**src/rtl/fetch_ctrl_if.sv**
```systemverilog
// Instruction fetch interface.
// Groups the instruction-memory request/response channel, the redirect input
// and the decoded-instruction output handshake used by fetch_ctrl.
//   master : fetch_ctrl side (drives imem request and instruction output)
//   slave  : environment side (memory, branch unit, decode)
// Signal names keep their direction suffixes relative to fetch_ctrl.
interface fetch_ctrl_if;
    logic        imem_req_o;
    logic [31:0] imem_addr_o;
    logic        imem_gnt_i;
    logic        imem_rvalid_i;
    logic [31:0] imem_rdata_i;
    logic        redirect_i;
    logic [31:0] redirect_pc_i;
    logic        instr_valid_o;
    logic [31:0] instr_o;
    logic [31:0] instr_pc_o;
    logic        instr_ready_i;

    modport master (
        output imem_req_o, imem_addr_o, instr_valid_o, instr_o, instr_pc_o,
        input  imem_gnt_i, imem_rvalid_i, imem_rdata_i, redirect_i, redirect_pc_i,
               instr_ready_i
    );

    modport slave (
        input  imem_req_o, imem_addr_o, instr_valid_o, instr_o, instr_pc_o,
        output imem_gnt_i, imem_rvalid_i, imem_rdata_i, redirect_i, redirect_pc_i,
               instr_ready_i
    );
endinterface

```
**src/rtl/fetch_ctrl.sv**
```systemverilog
// Instruction fetch controller.
// Issues one outstanding instruction-memory request at a time, buffers the
// returned word in a one-entry output buffer and handles branch redirects,
// discarding a response that belongs to a fetch made before the redirect.
// Ports:
//   clk   : clock, all state changes on the rising edge
//   reset : synchronous active-high reset
//   bus   : fetch_ctrl_if.master (imem request/response, redirect, instr out)
//
// state | meaning
// ------+--------------------------------------------------------------
// IDLE  | one cycle after reset, no request
// REQ   | request may be raised when the output buffer has room
// WAIT  | request granted, waiting for imem_rvalid_i
module fetch_ctrl #(
    parameter logic [31:0] RESET_PC = 32'h0000_0000
) (
    input  logic          clk,
    input  logic          reset,
    fetch_ctrl_if.master  bus
);

    typedef enum logic [1:0] {
        IDLE = 2'd0,
        REQ  = 2'd1,
        WAIT = 2'd2
    } state_t;

    state_t      state;
    state_t      state_next;
    logic [31:0] pc;
    logic [31:0] inflight_pc;
    logic        drop;
    logic        buf_valid;
    logic [31:0] buf_instr;
    logic [31:0] buf_pc;
    logic        req;
    logic        fire;
    logic        xfer;
    logic        resp;
    logic        fill;

    assign xfer = buf_valid & bus.instr_ready_i;
    assign fire = req & bus.imem_gnt_i;
    // rvalid is only meaningful while a request is outstanding
    assign resp = (state == WAIT) & bus.imem_rvalid_i;
    assign fill = resp & ~drop & ~bus.redirect_i;

    always_comb begin
        state_next = state;
        req        = 1'b0;
        case (state)
            IDLE: state_next = REQ;
            REQ: begin
                // room exists if the buffer is empty or drains this cycle
                req = (~buf_valid | xfer) & ~bus.redirect_i;
                if (bus.redirect_i) begin
                    state_next = REQ;
                end else if (req && bus.imem_gnt_i) begin
                    state_next = WAIT;
                end
            end
            WAIT: begin
                if (bus.imem_rvalid_i) begin
                    state_next = REQ;
                end
            end
            default: state_next = IDLE;
        endcase
        if (reset) begin
            req = 1'b0;
        end
    end

    always_ff @(posedge clk) begin
        if (reset) begin
            state       <= IDLE;
            pc          <= RESET_PC;
            inflight_pc <= 32'h0;
            drop        <= 1'b0;
            buf_valid   <= 1'b0;
            buf_instr   <= 32'h0;
            buf_pc      <= 32'h0;
        end else begin
            state <= state_next;

            if (bus.redirect_i) begin
                pc <= bus.redirect_pc_i;
            end else if (fire) begin
                pc <= pc + 32'd4;
            end

            if (fire) begin
                inflight_pc <= pc;
            end

            // a redirect while waiting marks the in-flight response stale;
            // any response seen in WAIT retires the single outstanding fetch
            if (resp) begin
                drop <= 1'b0;
            end else if ((state == WAIT) && bus.redirect_i) begin
                drop <= 1'b1;
            end

            if (fill) begin
                buf_valid <= 1'b1;
                buf_instr <= bus.imem_rdata_i;
                buf_pc    <= inflight_pc;
            end else if (xfer || bus.redirect_i) begin
                buf_valid <= 1'b0;
            end
        end
    end

    assign bus.imem_req_o    = req;
    assign bus.imem_addr_o   = pc;
    assign bus.instr_valid_o = buf_valid;
    assign bus.instr_o       = buf_instr;
    assign bus.instr_pc_o    = buf_pc;

endmodule

```
**src/flat_wrapper.sv**
```systemverilog
// flat-port wrapper written by rule: the top's interface ports become plain ports
module fetch_ctrl_flat 
#(
    parameter logic [31:0] RESET_PC = 32'h0000_0000
)
  (clk, reset, bus_imem_req_o, bus_imem_addr_o, bus_instr_valid_o, bus_instr_o, bus_instr_pc_o, bus_imem_gnt_i, bus_imem_rvalid_i, bus_imem_rdata_i, bus_redirect_i, bus_redirect_pc_i, bus_instr_ready_i);
  fetch_ctrl_if bus_i ();
  input  logic clk;
  input  logic reset;
  output wire logic [$bits(bus_i.imem_req_o)-1:0] bus_imem_req_o;
  output wire logic [$bits(bus_i.imem_addr_o)-1:0] bus_imem_addr_o;
  output wire logic [$bits(bus_i.instr_valid_o)-1:0] bus_instr_valid_o;
  output wire logic [$bits(bus_i.instr_o)-1:0] bus_instr_o;
  output wire logic [$bits(bus_i.instr_pc_o)-1:0] bus_instr_pc_o;
  input wire logic [$bits(bus_i.imem_gnt_i)-1:0] bus_imem_gnt_i;
  input wire logic [$bits(bus_i.imem_rvalid_i)-1:0] bus_imem_rvalid_i;
  input wire logic [$bits(bus_i.imem_rdata_i)-1:0] bus_imem_rdata_i;
  input wire logic [$bits(bus_i.redirect_i)-1:0] bus_redirect_i;
  input wire logic [$bits(bus_i.redirect_pc_i)-1:0] bus_redirect_pc_i;
  input wire logic [$bits(bus_i.instr_ready_i)-1:0] bus_instr_ready_i;
  assign bus_imem_req_o = bus_i.imem_req_o;
  assign bus_imem_addr_o = bus_i.imem_addr_o;
  assign bus_instr_valid_o = bus_i.instr_valid_o;
  assign bus_instr_o = bus_i.instr_o;
  assign bus_instr_pc_o = bus_i.instr_pc_o;
  assign bus_i.imem_gnt_i = bus_imem_gnt_i;
  assign bus_i.imem_rvalid_i = bus_imem_rvalid_i;
  assign bus_i.imem_rdata_i = bus_imem_rdata_i;
  assign bus_i.redirect_i = bus_redirect_i;
  assign bus_i.redirect_pc_i = bus_redirect_pc_i;
  assign bus_i.instr_ready_i = bus_instr_ready_i;
  fetch_ctrl #(.RESET_PC(RESET_PC)) u_core (.clk(clk), .reset(reset), .bus(bus_i));
endmodule
```
**config.mk**
```make
export PLATFORM = asap7
export DESIGN_NAME = fetch_ctrl_flat
export DESIGN_NICKNAME = d
export VERILOG_FILES = /design/src/rtl/fetch_ctrl_if.sv /design/src/rtl/fetch_ctrl.sv /design/src/flat_wrapper.sv
export SDC_FILE = /design/constraint.sdc
export NUM_CORES = 1
export LEC_CHECK = 0
export BUFFER_PORTS_ARGS = -buffer_cell BUFx2_ASAP7_75t_R
export CORE_ASPECT_RATIO = 0.6
export CORE_MARGIN = 0.75
export CORE_UTILIZATION = 41
export CORNER = TC
export DETAILED_ROUTE_END_ITERATION = 16
export GPL_TIMING_DRIVEN = 1
export PLACE_DENSITY = 0.75
export SLEW_MARGIN = 5
export SYNTH_ARGS = -nofsm -noshare
export SYNTH_HDL_FRONTEND = slang
export SYNTH_SLANG_ARGS = --single-unit
```
**constraint.sdc**
```tcl
# times in ps, capacitances in fF
create_clock -name clk -period 440 [get_ports clk]
set_input_delay 88 -clock clk [delete_from_list [all_inputs] [get_ports clk]]
set_output_delay 88 -clock clk [all_outputs]
set_load 5 [all_outputs]
```
==> flow_metrics.tcl, run 1 <==
set metrics [dict create \
    grt_max_degree 76 \
    clkTransAtPathRegs_ps 15 \
    total_power_uw 925.2 \
    hold_buffers 0 \
    cts_tree "done" \
    crit_buf_inv 0 \
    power.density_nw_per_um2 8625 \
    intPower_uw 712.3 \
    slew-limit-headroom_pct 48.42 \
    setup_violations 0 \
    sw_frac_of_total_pct 23.00 \
    firstDrtPassIters 4 \
    critPathMaxStageDelay_ps 85 \
    finalMaxSlewViolations 0 \
    synth-seq-cells 132 \
    die_y_um 12.93 \
    crit_top_cell "OR4x1" \
    grt_pass1_wl_um 3207 \
    combPwrFrac_pct 9.1 \
    grt_use_total_pct 9.618 \
    worstSetupEndpointType "flip-flop" \
    tightestPinTransition_ps 165.0 \
    fin_crit_ps 358.3 \
    synth_cell_type_count 33 \
    cp_slowest_cell "OR4x1" \
    vias 7028 \
    avgSynthCellArea_um2 0.1250 \
    ant_nets 0 \
    crit_family "simple AND/OR/NAND/NOR gates" \
    synth.net_count 784 \
    gp_congestion 0.5582 \
    drc 0 \
    clk_latency_ps 84 \
    area_growth_pct 20.19 \
    ir_worst_vdd_uv 3623 \
    grt_pass1_vias 6118 \
    critical_path_arrival_ps 426 \
    overflow 0 \
    die_area_um2 265.6 \
    hold_viol_final 0 \
    seqPwrFrac_pct 41.2 \
    ys_warn_count 1 \
    ctsResizeCount 0 \
    routed_wl_um 2110 \
    hold_class "input pin to flip-flop" \
    path_class "flip-flop to flip-flop" \
    cts_buffer_depth 2 \
    clkSinkCount 132 \
    required_ps 508 \
    clkPwrFrac_pct 49.7 \
    worst_setup_path_start_kind "flip-flop" \
    hpwl_um 1486 \
    finalCritPeriodShare_pct 81.42 \
    drive_gt1_share_pct 42.08 \
    drt_iter0_drc 215 \
    finClkSkew_ps 4.708 \
    p_leak_uw 0.1075 \
    rows 42 \
    fmax_ghz 2.791 \
    rsz0062_at_grt "no" \
    wl_per_cell_um 2.223 \
    placed_area_um2 100.6 \
    vias_per_cell 7.406 \
    status "finished, final reports clean" \
    p_switching_uw 212.8 \
    h-tree-depth 4 \
    start_util_pct 41.40 \
    crit_chain "OR4x1, OR4x1, OR4x1, OA211x2, NOR3x1" \
    die_w_um 20.55 \
    core-area_um2 215.6 \
    num_io_pins 168 \
    synthCells 714 \
    async_flop_share_pct 0 \
    synthFlopType "DFFHQNx1" \
    post_cts.repair.setup_buffers 0 \
    crit_path_max_fanout 13 \
    finish.net_count 922 \
    syn_area_um2 89.24 \
    finalSetupTns_ps 0 \
    stdcell_area_um2 107.3 \
    max_cap_violations 0 \
    cts-root-buf "BUFx4" \
    n_antenna_cell 0 \
    synth-seq-area-share_pct 43.13 \
    cts_buffers 17 \
    io_buffers 167 \
]
==> cells in the mapped netlist, types with 4 or more instances <==
master    count  share of area (%)
INVx1       139                6.8
DFFHQNx1    132                 43
OA211x2      95                 12
AO21x1       72                7.1
BUFx2        50                4.1
NAND2x1      40                3.9
OA21x2       32                3.7
NOR2x1       21                2.1
OR3x1        18                1.8
OR4x1        17                1.9
AO32x1       16                2.1
AND2x2       10               0.98
AOI21x1      10                1.3
AO22x1        9                1.3
OR2x2         9               0.88
AND3x1        8               0.78
AOI211x1      5               0.98
OR5x1         5               0.65
OAI21x1       4               0.52
==> cell usage in the layout (no fill, tap or decap), types with 10 or more instances in the layout <==
master / count
BUFx2: 168
INVx1: 137
DFFHQNx1: 132
OA211x2: 95
AO21x1: 72
NAND2x1: 40
OA21x2: 32
NOR2x1: 21
OR3x1: 18
BUFx10: 18
OR4x1: 17
AO32x1: 16
AND2x2: 10
AOI21x1: 10
==> registers in the layout (all words and copies together), names as in the netlist <==
name                      flops
u_core.inflight_pc           32
u_core.drop                   1
u_core.bus.instr_o           32
u_core.bus.instr_pc_o        32
u_core.bus.instr_valid_o      1
u_core.state                  2
u_core.bus.imem_addr_o       32
==> worst min-delay path: stages <==
cell	delay, ps
BUFx2	17
NAND2x1	12
AOI21x1	10
==> final cells by class <==
class	count	area [um^2]
clock buffer	27	6.269
clock inverter	5	0.4228
fill	1080	108.3
inverter	139	6.109
multi-input combinational	385	40.12
sequential	132	38.49
tap	84	2.449
timing repair buffer	177	13.40
==> worst paths after layout <==
kind / from / endpoint / slack [ps] / cells past startpoint
worst min-delay path: bus_redirect_pc_i[4] / u_core.bus.imem_addr_o[4] / 31 / 3
worst max-delay path: u_core.bus.imem_addr_o[3] / u_core.bus.imem_addr_o[22] / 82 / 5
worst max register to register: u_core.bus.imem_addr_o[3] / u_core.bus.imem_addr_o[22] / 82 / 5
worst min register to register: u_core.inflight_pc[25] / u_core.inflight_pc[25] / 61 / 1
==> kinds of logic (layout without fill, tap and decap cells) <==
logic type / after synthesis / after routing / synth area share (%)
AO/OA/AOI/OAI: 248 / 248 / 30.34
buffers and inverters: 197 / 348 / 11.91
AND/OR/NAND/NOR: 135 / 135 / 14.26
flip-flops: 132 / 132 / 43.13
XOR/XNOR: 2 / 2 / 0.3594
==> power groups by stage <==
stage / clock network (uW) / registers (uW) / logic [uW]
detailed placement: 0 / 392 / 83.9
finish: 460 / 381 / 84.0
floorplan: 0 / 389 / 63.0
global route: 476 / 381 / 88.0
CTS: 462 / 381 / 84.2
global placement: 0 / 392 / 83.5
==> metrics by stage <==
stage | setup WS [ps] | util (%) | std cells | hold WS [ps]
2_1_floorplan | 106.3 | - | 714 | 56.38
5_1_grt | 77.92 | 49.76 | 949 | 27.56
3_3_place_gp | 58.59 | 46.66 | 917 | 61.09
6_report | 81.74 | 49.76 | 949 | 30.99
3_5_place_dp | 56.01 | 46.66 | 917 | 61.11
4_1_cts | 86.79 | 49.76 | 949 | 29.39
==> metal layers <==
| layer | track usage (%) | wire length (um) | up-vias |
|---|---|---|---|
| M7 | 0 | 0 | - |
| M2 | 25.44 | 930 | 3675 |
| M5 | 2.382 | 73 | 0 |
| M3 | 14.72 | 802 | 537 |
| M6 | 0 | 0 | 0 |
| M1 | - | - | 2712 |
| M4 | 4.969 | 304 | 104 |
(Power assumes the default switching activity.)
==> inputs of run 2 (changes only) <==
--- a/config.mk
+++ b/config.mk
@@ -5,6 +5,7 @@
 export SDC_FILE = /design/constraint.sdc
 export NUM_CORES = 1
 export LEC_CHECK = 0
+export ABC_AREA = 1
 export BUFFER_PORTS_ARGS = -buffer_cell BUFx2_ASAP7_75t_R
 export CORE_ASPECT_RATIO = 0.6
 export CORE_MARGIN = 0.75
@@ -12,7 +13,7 @@
 export CORNER = TC
 export DETAILED_ROUTE_END_ITERATION = 16
 export GPL_TIMING_DRIVEN = 1
-export PLACE_DENSITY = 0.75
+export PLACE_DENSITY = 0.74
 export SLEW_MARGIN = 5
 export SYNTH_ARGS = -nofsm -noshare
 export SYNTH_HDL_FRONTEND = slang
==> constraint.sdc (replaced) <==
# times in ps, capacitances in fF
create_clock -name clk -period 330 [get_ports clk]
set_input_delay 66 -clock clk [delete_from_list [all_inputs] [get_ports clk]]
set_output_delay 66 -clock clk [all_outputs]
set_load 5 [all_outputs]
==> flow_metrics.tcl, run 2 <==
set metrics [dict create \
    status "finished, final reports clean" \
    crit_path_max_fanout 4 \
    overflow 0 \
    hold_viol_final 0 \
    final_cell_mix "BUFx2 (176), NAND2x1 (136), DFFHQNx1 (132)" \
    grt_pass1_vias 6217 \
    synth_area_leaders "DFFHQNx1 (40%), NAND2x1 (12%), OA211x2 (8.3%)" \
    n_antenna_cell 0 \
    start_util_pct 41.94 \
    wl_m4_um 266 \
    die_y_um 13.35 \
    gp_congestion 0.5723 \
    synth.net_count 849 \
    finalSetupTns_ps 0 \
    h-tree-depth 4 \
    path_class "flip-flop to primary output" \
    syn_area_um2 95.98 \
    avgSynthCellArea_um2 0.1232 \
    fmax_ghz 3.212 \
    vias 6945 \
    synth_commonest_cells "NAND2x1 (136), DFFHQNx1 (132), INVx1 (131)" \
    die_area_um2 283.7 \
    rsz0062_at_grt "no" \
    synth_top_area_share_pct 40.10 \
    tightestPinTransition_ps 181.7 \
    clkTransAtPathRegs_ps 14 \
    wirelength_m2_um 978 \
    required_ps 264 \
    finalMaxSlewViolations 0 \
    slew-limit-headroom_pct 43.21 \
    critical_path_arrival_ps 245 \
    area_growth_pct 20.43 \
    fin_util_pct 50.51 \
    io_buffers 167 \
    synth_most_common_cell "NAND2x1" \
    p_leak_uw 0.1106 \
    core-area_um2 228.8 \
    worstSetupEndpointType "primary output" \
    drive_gt1_share_pct 39.90 \
    fin_crit_ps 311.3 \
    routed_wl_um 2101 \
    firstDrtPassIters 4 \
    rows 43 \
    synth-seq-cells 132 \
    ir_worst_vdd_uv 3993 \
    max_cap_violations 0 \
    placed_area_um2 108.7 \
    finish.net_count 1013 \
    hold_class "input pin to flip-flop" \
    final_common_cell "BUFx2" \
    hpwl_um 1588 \
    clkSinkCount 132 \
    placedCellCount 1002 \
    grt_pass1_wl_um 3276 \
    die_w_um 21.25 \
    worst_setup_path_start_kind "flip-flop" \
    drt_iter0_drc 140 \
    wl_per_cell_um 2.018 \
    async_flop_share_pct 0 \
    clk_latency_ps 85 \
    cts_tree "done" \
    wl_m3_um 795 \
    stdcell_area_um2 115.6 \
    num_io_pins 168 \
    cts_buffer_depth 2 \
    finalCritPeriodShare_pct 94.34 \
    grt_use_total_pct 9.150 \
    ys_warn_count 1 \
    drc 0 \
    synth_cell_type_count 26 \
    synthFlopType "DFFHQNx1" \
    synthCells 779 \
    vias_per_cell 6.671 \
    setup_violations 0 \
    power.density_nw_per_um2 10600 \
    grt_max_degree 43 \
    synth-seq-area-share_pct 40.10 \
    cts-root-buf "BUFx4" \
    fin_cells 1041 \
    ant_nets 0 \
    cts_buffers 17 \
    finClkSkew_ps 5.794 \
    synth_top_area_cell "DFFHQNx1" \
]
-- run 2: changes by cell type after synthesis, moves of 16 or more --
cell / before / now
AO21x1: 72 / 10
AO32x1: 16 / 0
AOI21x1: 10 / 44
NAND2x1: 40 / 136
NOR2x1: 21 / 55
OA211x2: 95 / 68
OAI21x1: 4 / 24
OR4x1: 17 / 0
-- run 2: power breakdown --
part	switching, uW	leakage (uW)	internal [uW]
sequential	16.0	0.0292	496
clock	189	0.00945	392
combinational	79.1	0.0720	52.6
total	284	0.111	941
-- run 2: critical path, cell delays in order (launching register included) --
cell and delay [ps]:
DFFHQNx1 64, INVx2 16, NOR2x1 17, NAND2x2 22
NOR2x1 13, BUFx2 29
-- run 2: cell type report --
type                       count  area (um^2)
fill                        1236        113.2
multi-input combinational    457        47.24
sequential                   132        38.49
timing repair buffer         189        14.36
inverter                     146        6.663
clock buffer                  29        6.182
tap                           86        2.508
clock inverter                 2       0.1458
-- run 2: cell families (layout without fill, tap and decap cells) --
family,after synthesis,count (layout),share of synthesized area (%)
AO/OA/AOI/OAI,215,215,26.19
buffers and inverters,190,366,10.68
flip-flops,132,132,40.10
AND/OR/NAND/NOR,242,242,23.03
-- run 2: path summary, 6_finish.rpt --
kind | startpoint | to | slack, ps | depth (start not counted)
setup / recovery | u_core.state[1] | bus_imem_req_o | 19 | 5
hold / removal | bus_redirect_pc_i[15] | u_core.bus.imem_addr_o[15] | 6 | 3
setup reg to reg | u_core.state[1] | u_core.bus.imem_addr_o[8] | 36 | 8
hold reg to reg | u_core.inflight_pc[26] | u_core.inflight_pc[26] | 61 | 1
-- run 2: per-layer routing --
| metal | vias to the layer above | part of all wire [%] | global-route usage [%] |
|---|---|---|---|
| M4 | 95 | 13 | 4.209 |
| M2 | 3633 | 47 | 24.58 |
| M5 | 0 | 2.9 | 2.731 |
| M6 | 0 | 0 | 0 |
| M1 | 2812 | - | - |
| M3 | 405 | 38 | 13.84 |
| M7 | - | 0 | 0 |
-- run 2: timing repair --
action | CTS | global route
gates resized for setup | 0 | 0
endpoints found under the setup margin | 0 | 1
hold endpoints to repair | 0 | 6
hold buffers | 0 | 6
setup buffers | 0 | 2
-- run 2: per-stage QoR --
step	worst slack [ps]	power (uW)	hold WS [ps]
final	18.67	1225	5.895
after global routing	5.478	1252	0.4592
after CTS	6.472	1229	0.8791
after detailed placement	29.01	657.0	59.87
after global placement	31.93	656.3	60.71
after floorplan	72.32	621.3	57.96
==> inputs of run 3 (changes only) <==
--- a/config.mk
+++ b/config.mk
@@ -5,7 +5,7 @@
 export SDC_FILE = /design/constraint.sdc
 export NUM_CORES = 1
 export LEC_CHECK = 0
-export ABC_AREA = 1
+export ABC_AREA = 0
 export BUFFER_PORTS_ARGS = -buffer_cell BUFx2_ASAP7_75t_R
 export CORE_ASPECT_RATIO = 0.6
 export CORE_MARGIN = 0.75
@@ -13,8 +13,8 @@
 export CORNER = TC
 export DETAILED_ROUTE_END_ITERATION = 16
 export GPL_TIMING_DRIVEN = 1
-export PLACE_DENSITY = 0.74
-export SLEW_MARGIN = 5
+export PLACE_DENSITY = 0.75
+export SLEW_MARGIN = 20
 export SYNTH_ARGS = -nofsm -noshare
 export SYNTH_HDL_FRONTEND = slang
 export SYNTH_SLANG_ARGS = --single-unit
==> flow_metrics.tcl, run 3 (same netlist as run 1, synthesis figures left out) <==
set metrics [dict create \
    drive_gt1_share_pct 43.77 \
    overflow 0 \
    finalSetupTns_ps 0 \
    path_class "flip-flop to primary output" \
    ctsResizeCount 0 \
    ir_worst_vdd_uv 4494 \
    status "finished, final reports clean" \
    area_growth_pct 21.66 \
    worstSetupEndpointType "primary output" \
    start_util_pct 41.40 \
    finalHoldWorstSlack_ps 9.524 \
    hold_class "input pin to flip-flop" \
    core-area_um2 215.6 \
    wl_m4_um 291 \
    die_w_um 20.55 \
    cts-root-buf "BUFx4" \
    vias_per_cell 7.449 \
    wl_per_cell_um 2.206 \
    drc 0 \
    hold_buffers 0 \
    cts_buffer_depth 2 \
    firstDrtPassIters 4 \
    routed_wl_um 2151 \
    finalCritPeriodShare_pct 93.16 \
    fin_cells 975 \
    n_antenna_cell 0 \
    max_cap_violations 0 \
    finish.net_count 948 \
    clkTransAtPathRegs_ps 15 \
    power.density_nw_per_um2 10590 \
    fin_crit_ps 307.4 \
    grt_pass1_vias 6199 \
    h-tree-depth 4 \
    vias 7263 \
    setup_violations 0 \
    critical_path_arrival_ps 241 \
    finClkSkew_ps 5.723 \
    die_y_um 12.93 \
    post_cts.repair.setup_buffers 0 \
    cts_buffers 17 \
    grt_use_total_pct 9.712 \
    final_cell_mix "BUFx2 (169), INVx1 (137), DFFHQNx1 (132)" \
    ant_nets 0 \
    rows 42 \
    p_leak_uw 0.1098 \
    grt_max_degree 65 \
    slew-limit-headroom_pct 71.24 \
    fmax_ghz 3.253 \
    grt_pass1_wl_um 3245 \
    finalMaxSlewViolations 0 \
    worst_setup_path_start_kind "flip-flop" \
    tightestPinTransition_ps 92.03 \
    hpwl_um 1565 \
    io_buffers 167 \
    fillers 1105 \
    placedCellCount 943 \
    wl_m3_um 818 \
    clkSinkCount 132 \
    gp_congestion 0.5720 \
    wirelength_m2_um 962 \
    hold_viol_final 0 \
    rsz0062_at_grt "no" \
    crit_path_max_fanout 4 \
    drt_iter0_drc 259 \
    cts_tree "done" \
    die_area_um2 265.6 \
    num_io_pins 168 \
    clk_latency_ps 85 \
    total_power_uw 1150 \
    final_common_cell "BUFx2" \
    required_ps 264 \
]
run 3: power breakdown:
part | total (uW) | switching [uW] | internal, uW
Clock | 523 | 191 | 331
Combinational | 123 | 69.6 | 53.4
Sequential | 504 | 11.1 | 493
run 3: routing by layer:
| metal | GRT usage (%) | vias up | part of all wire [%] |
|---|---|---|---|
| M1 | - | 2764 | - |
| M2 | 26.42 | 3819 | 45 |
| M3 | 14.67 | 564 | 38 |
| M4 | 3.926 | 116 | 14 |
| M5 | 2.918 | 0 | 3.6 |
| M6 | 0 | 0 | 0 |
| M7 | 0 | - | 0 |
run 3: per-stage QoR:
stage	area (um^2)	util, %	setup slack, ps
finish	108.6	50.37	22.59
floorplan	89.24	-	18.33
global placement	103.0	47.77	23.55
global route	108.6	50.37	12.53
CTS	108.6	50.37	19.64
detailed placement	103.0	47.77	24.74
run 3: area by class of cell:
cell class | count | area [um^2] | area share, %
clock inverters | 4 | 0.2916 | 0.2686
well taps | 84 | 2.449 | 2.256
flip-flops and latches | 132 | 38.49 | 35.45
repair buffers | 203 | 15.79 | 14.54
inverters | 139 | 6.109 | 5.626
clock buffers | 28 | 5.322 | 4.901
multi-input cells | 385 | 40.12 | 36.95
run 3: worst max-delay path, stage by stage (launching register included):
cell,delay (ps)
DFFHQNx1,66
OR2x2,31
AND4x1,31
BUFx2,29
run 3: final timing paths:
path | startpoint | endpoint | slack, ps | depth (start not counted)
max reg2reg | u_core.bus.imem_addr_o[16] | u_core.bus.imem_addr_o[27] | 28 | 5
max | u_core.bus.instr_valid_o | bus_imem_req_o | 23 | 3
min | bus_redirect_pc_i[4] | u_core.bus.imem_addr_o[4] | 10 | 3
min reg2reg | u_core.inflight_pc[30] | u_core.inflight_pc[30] | 60 | 1
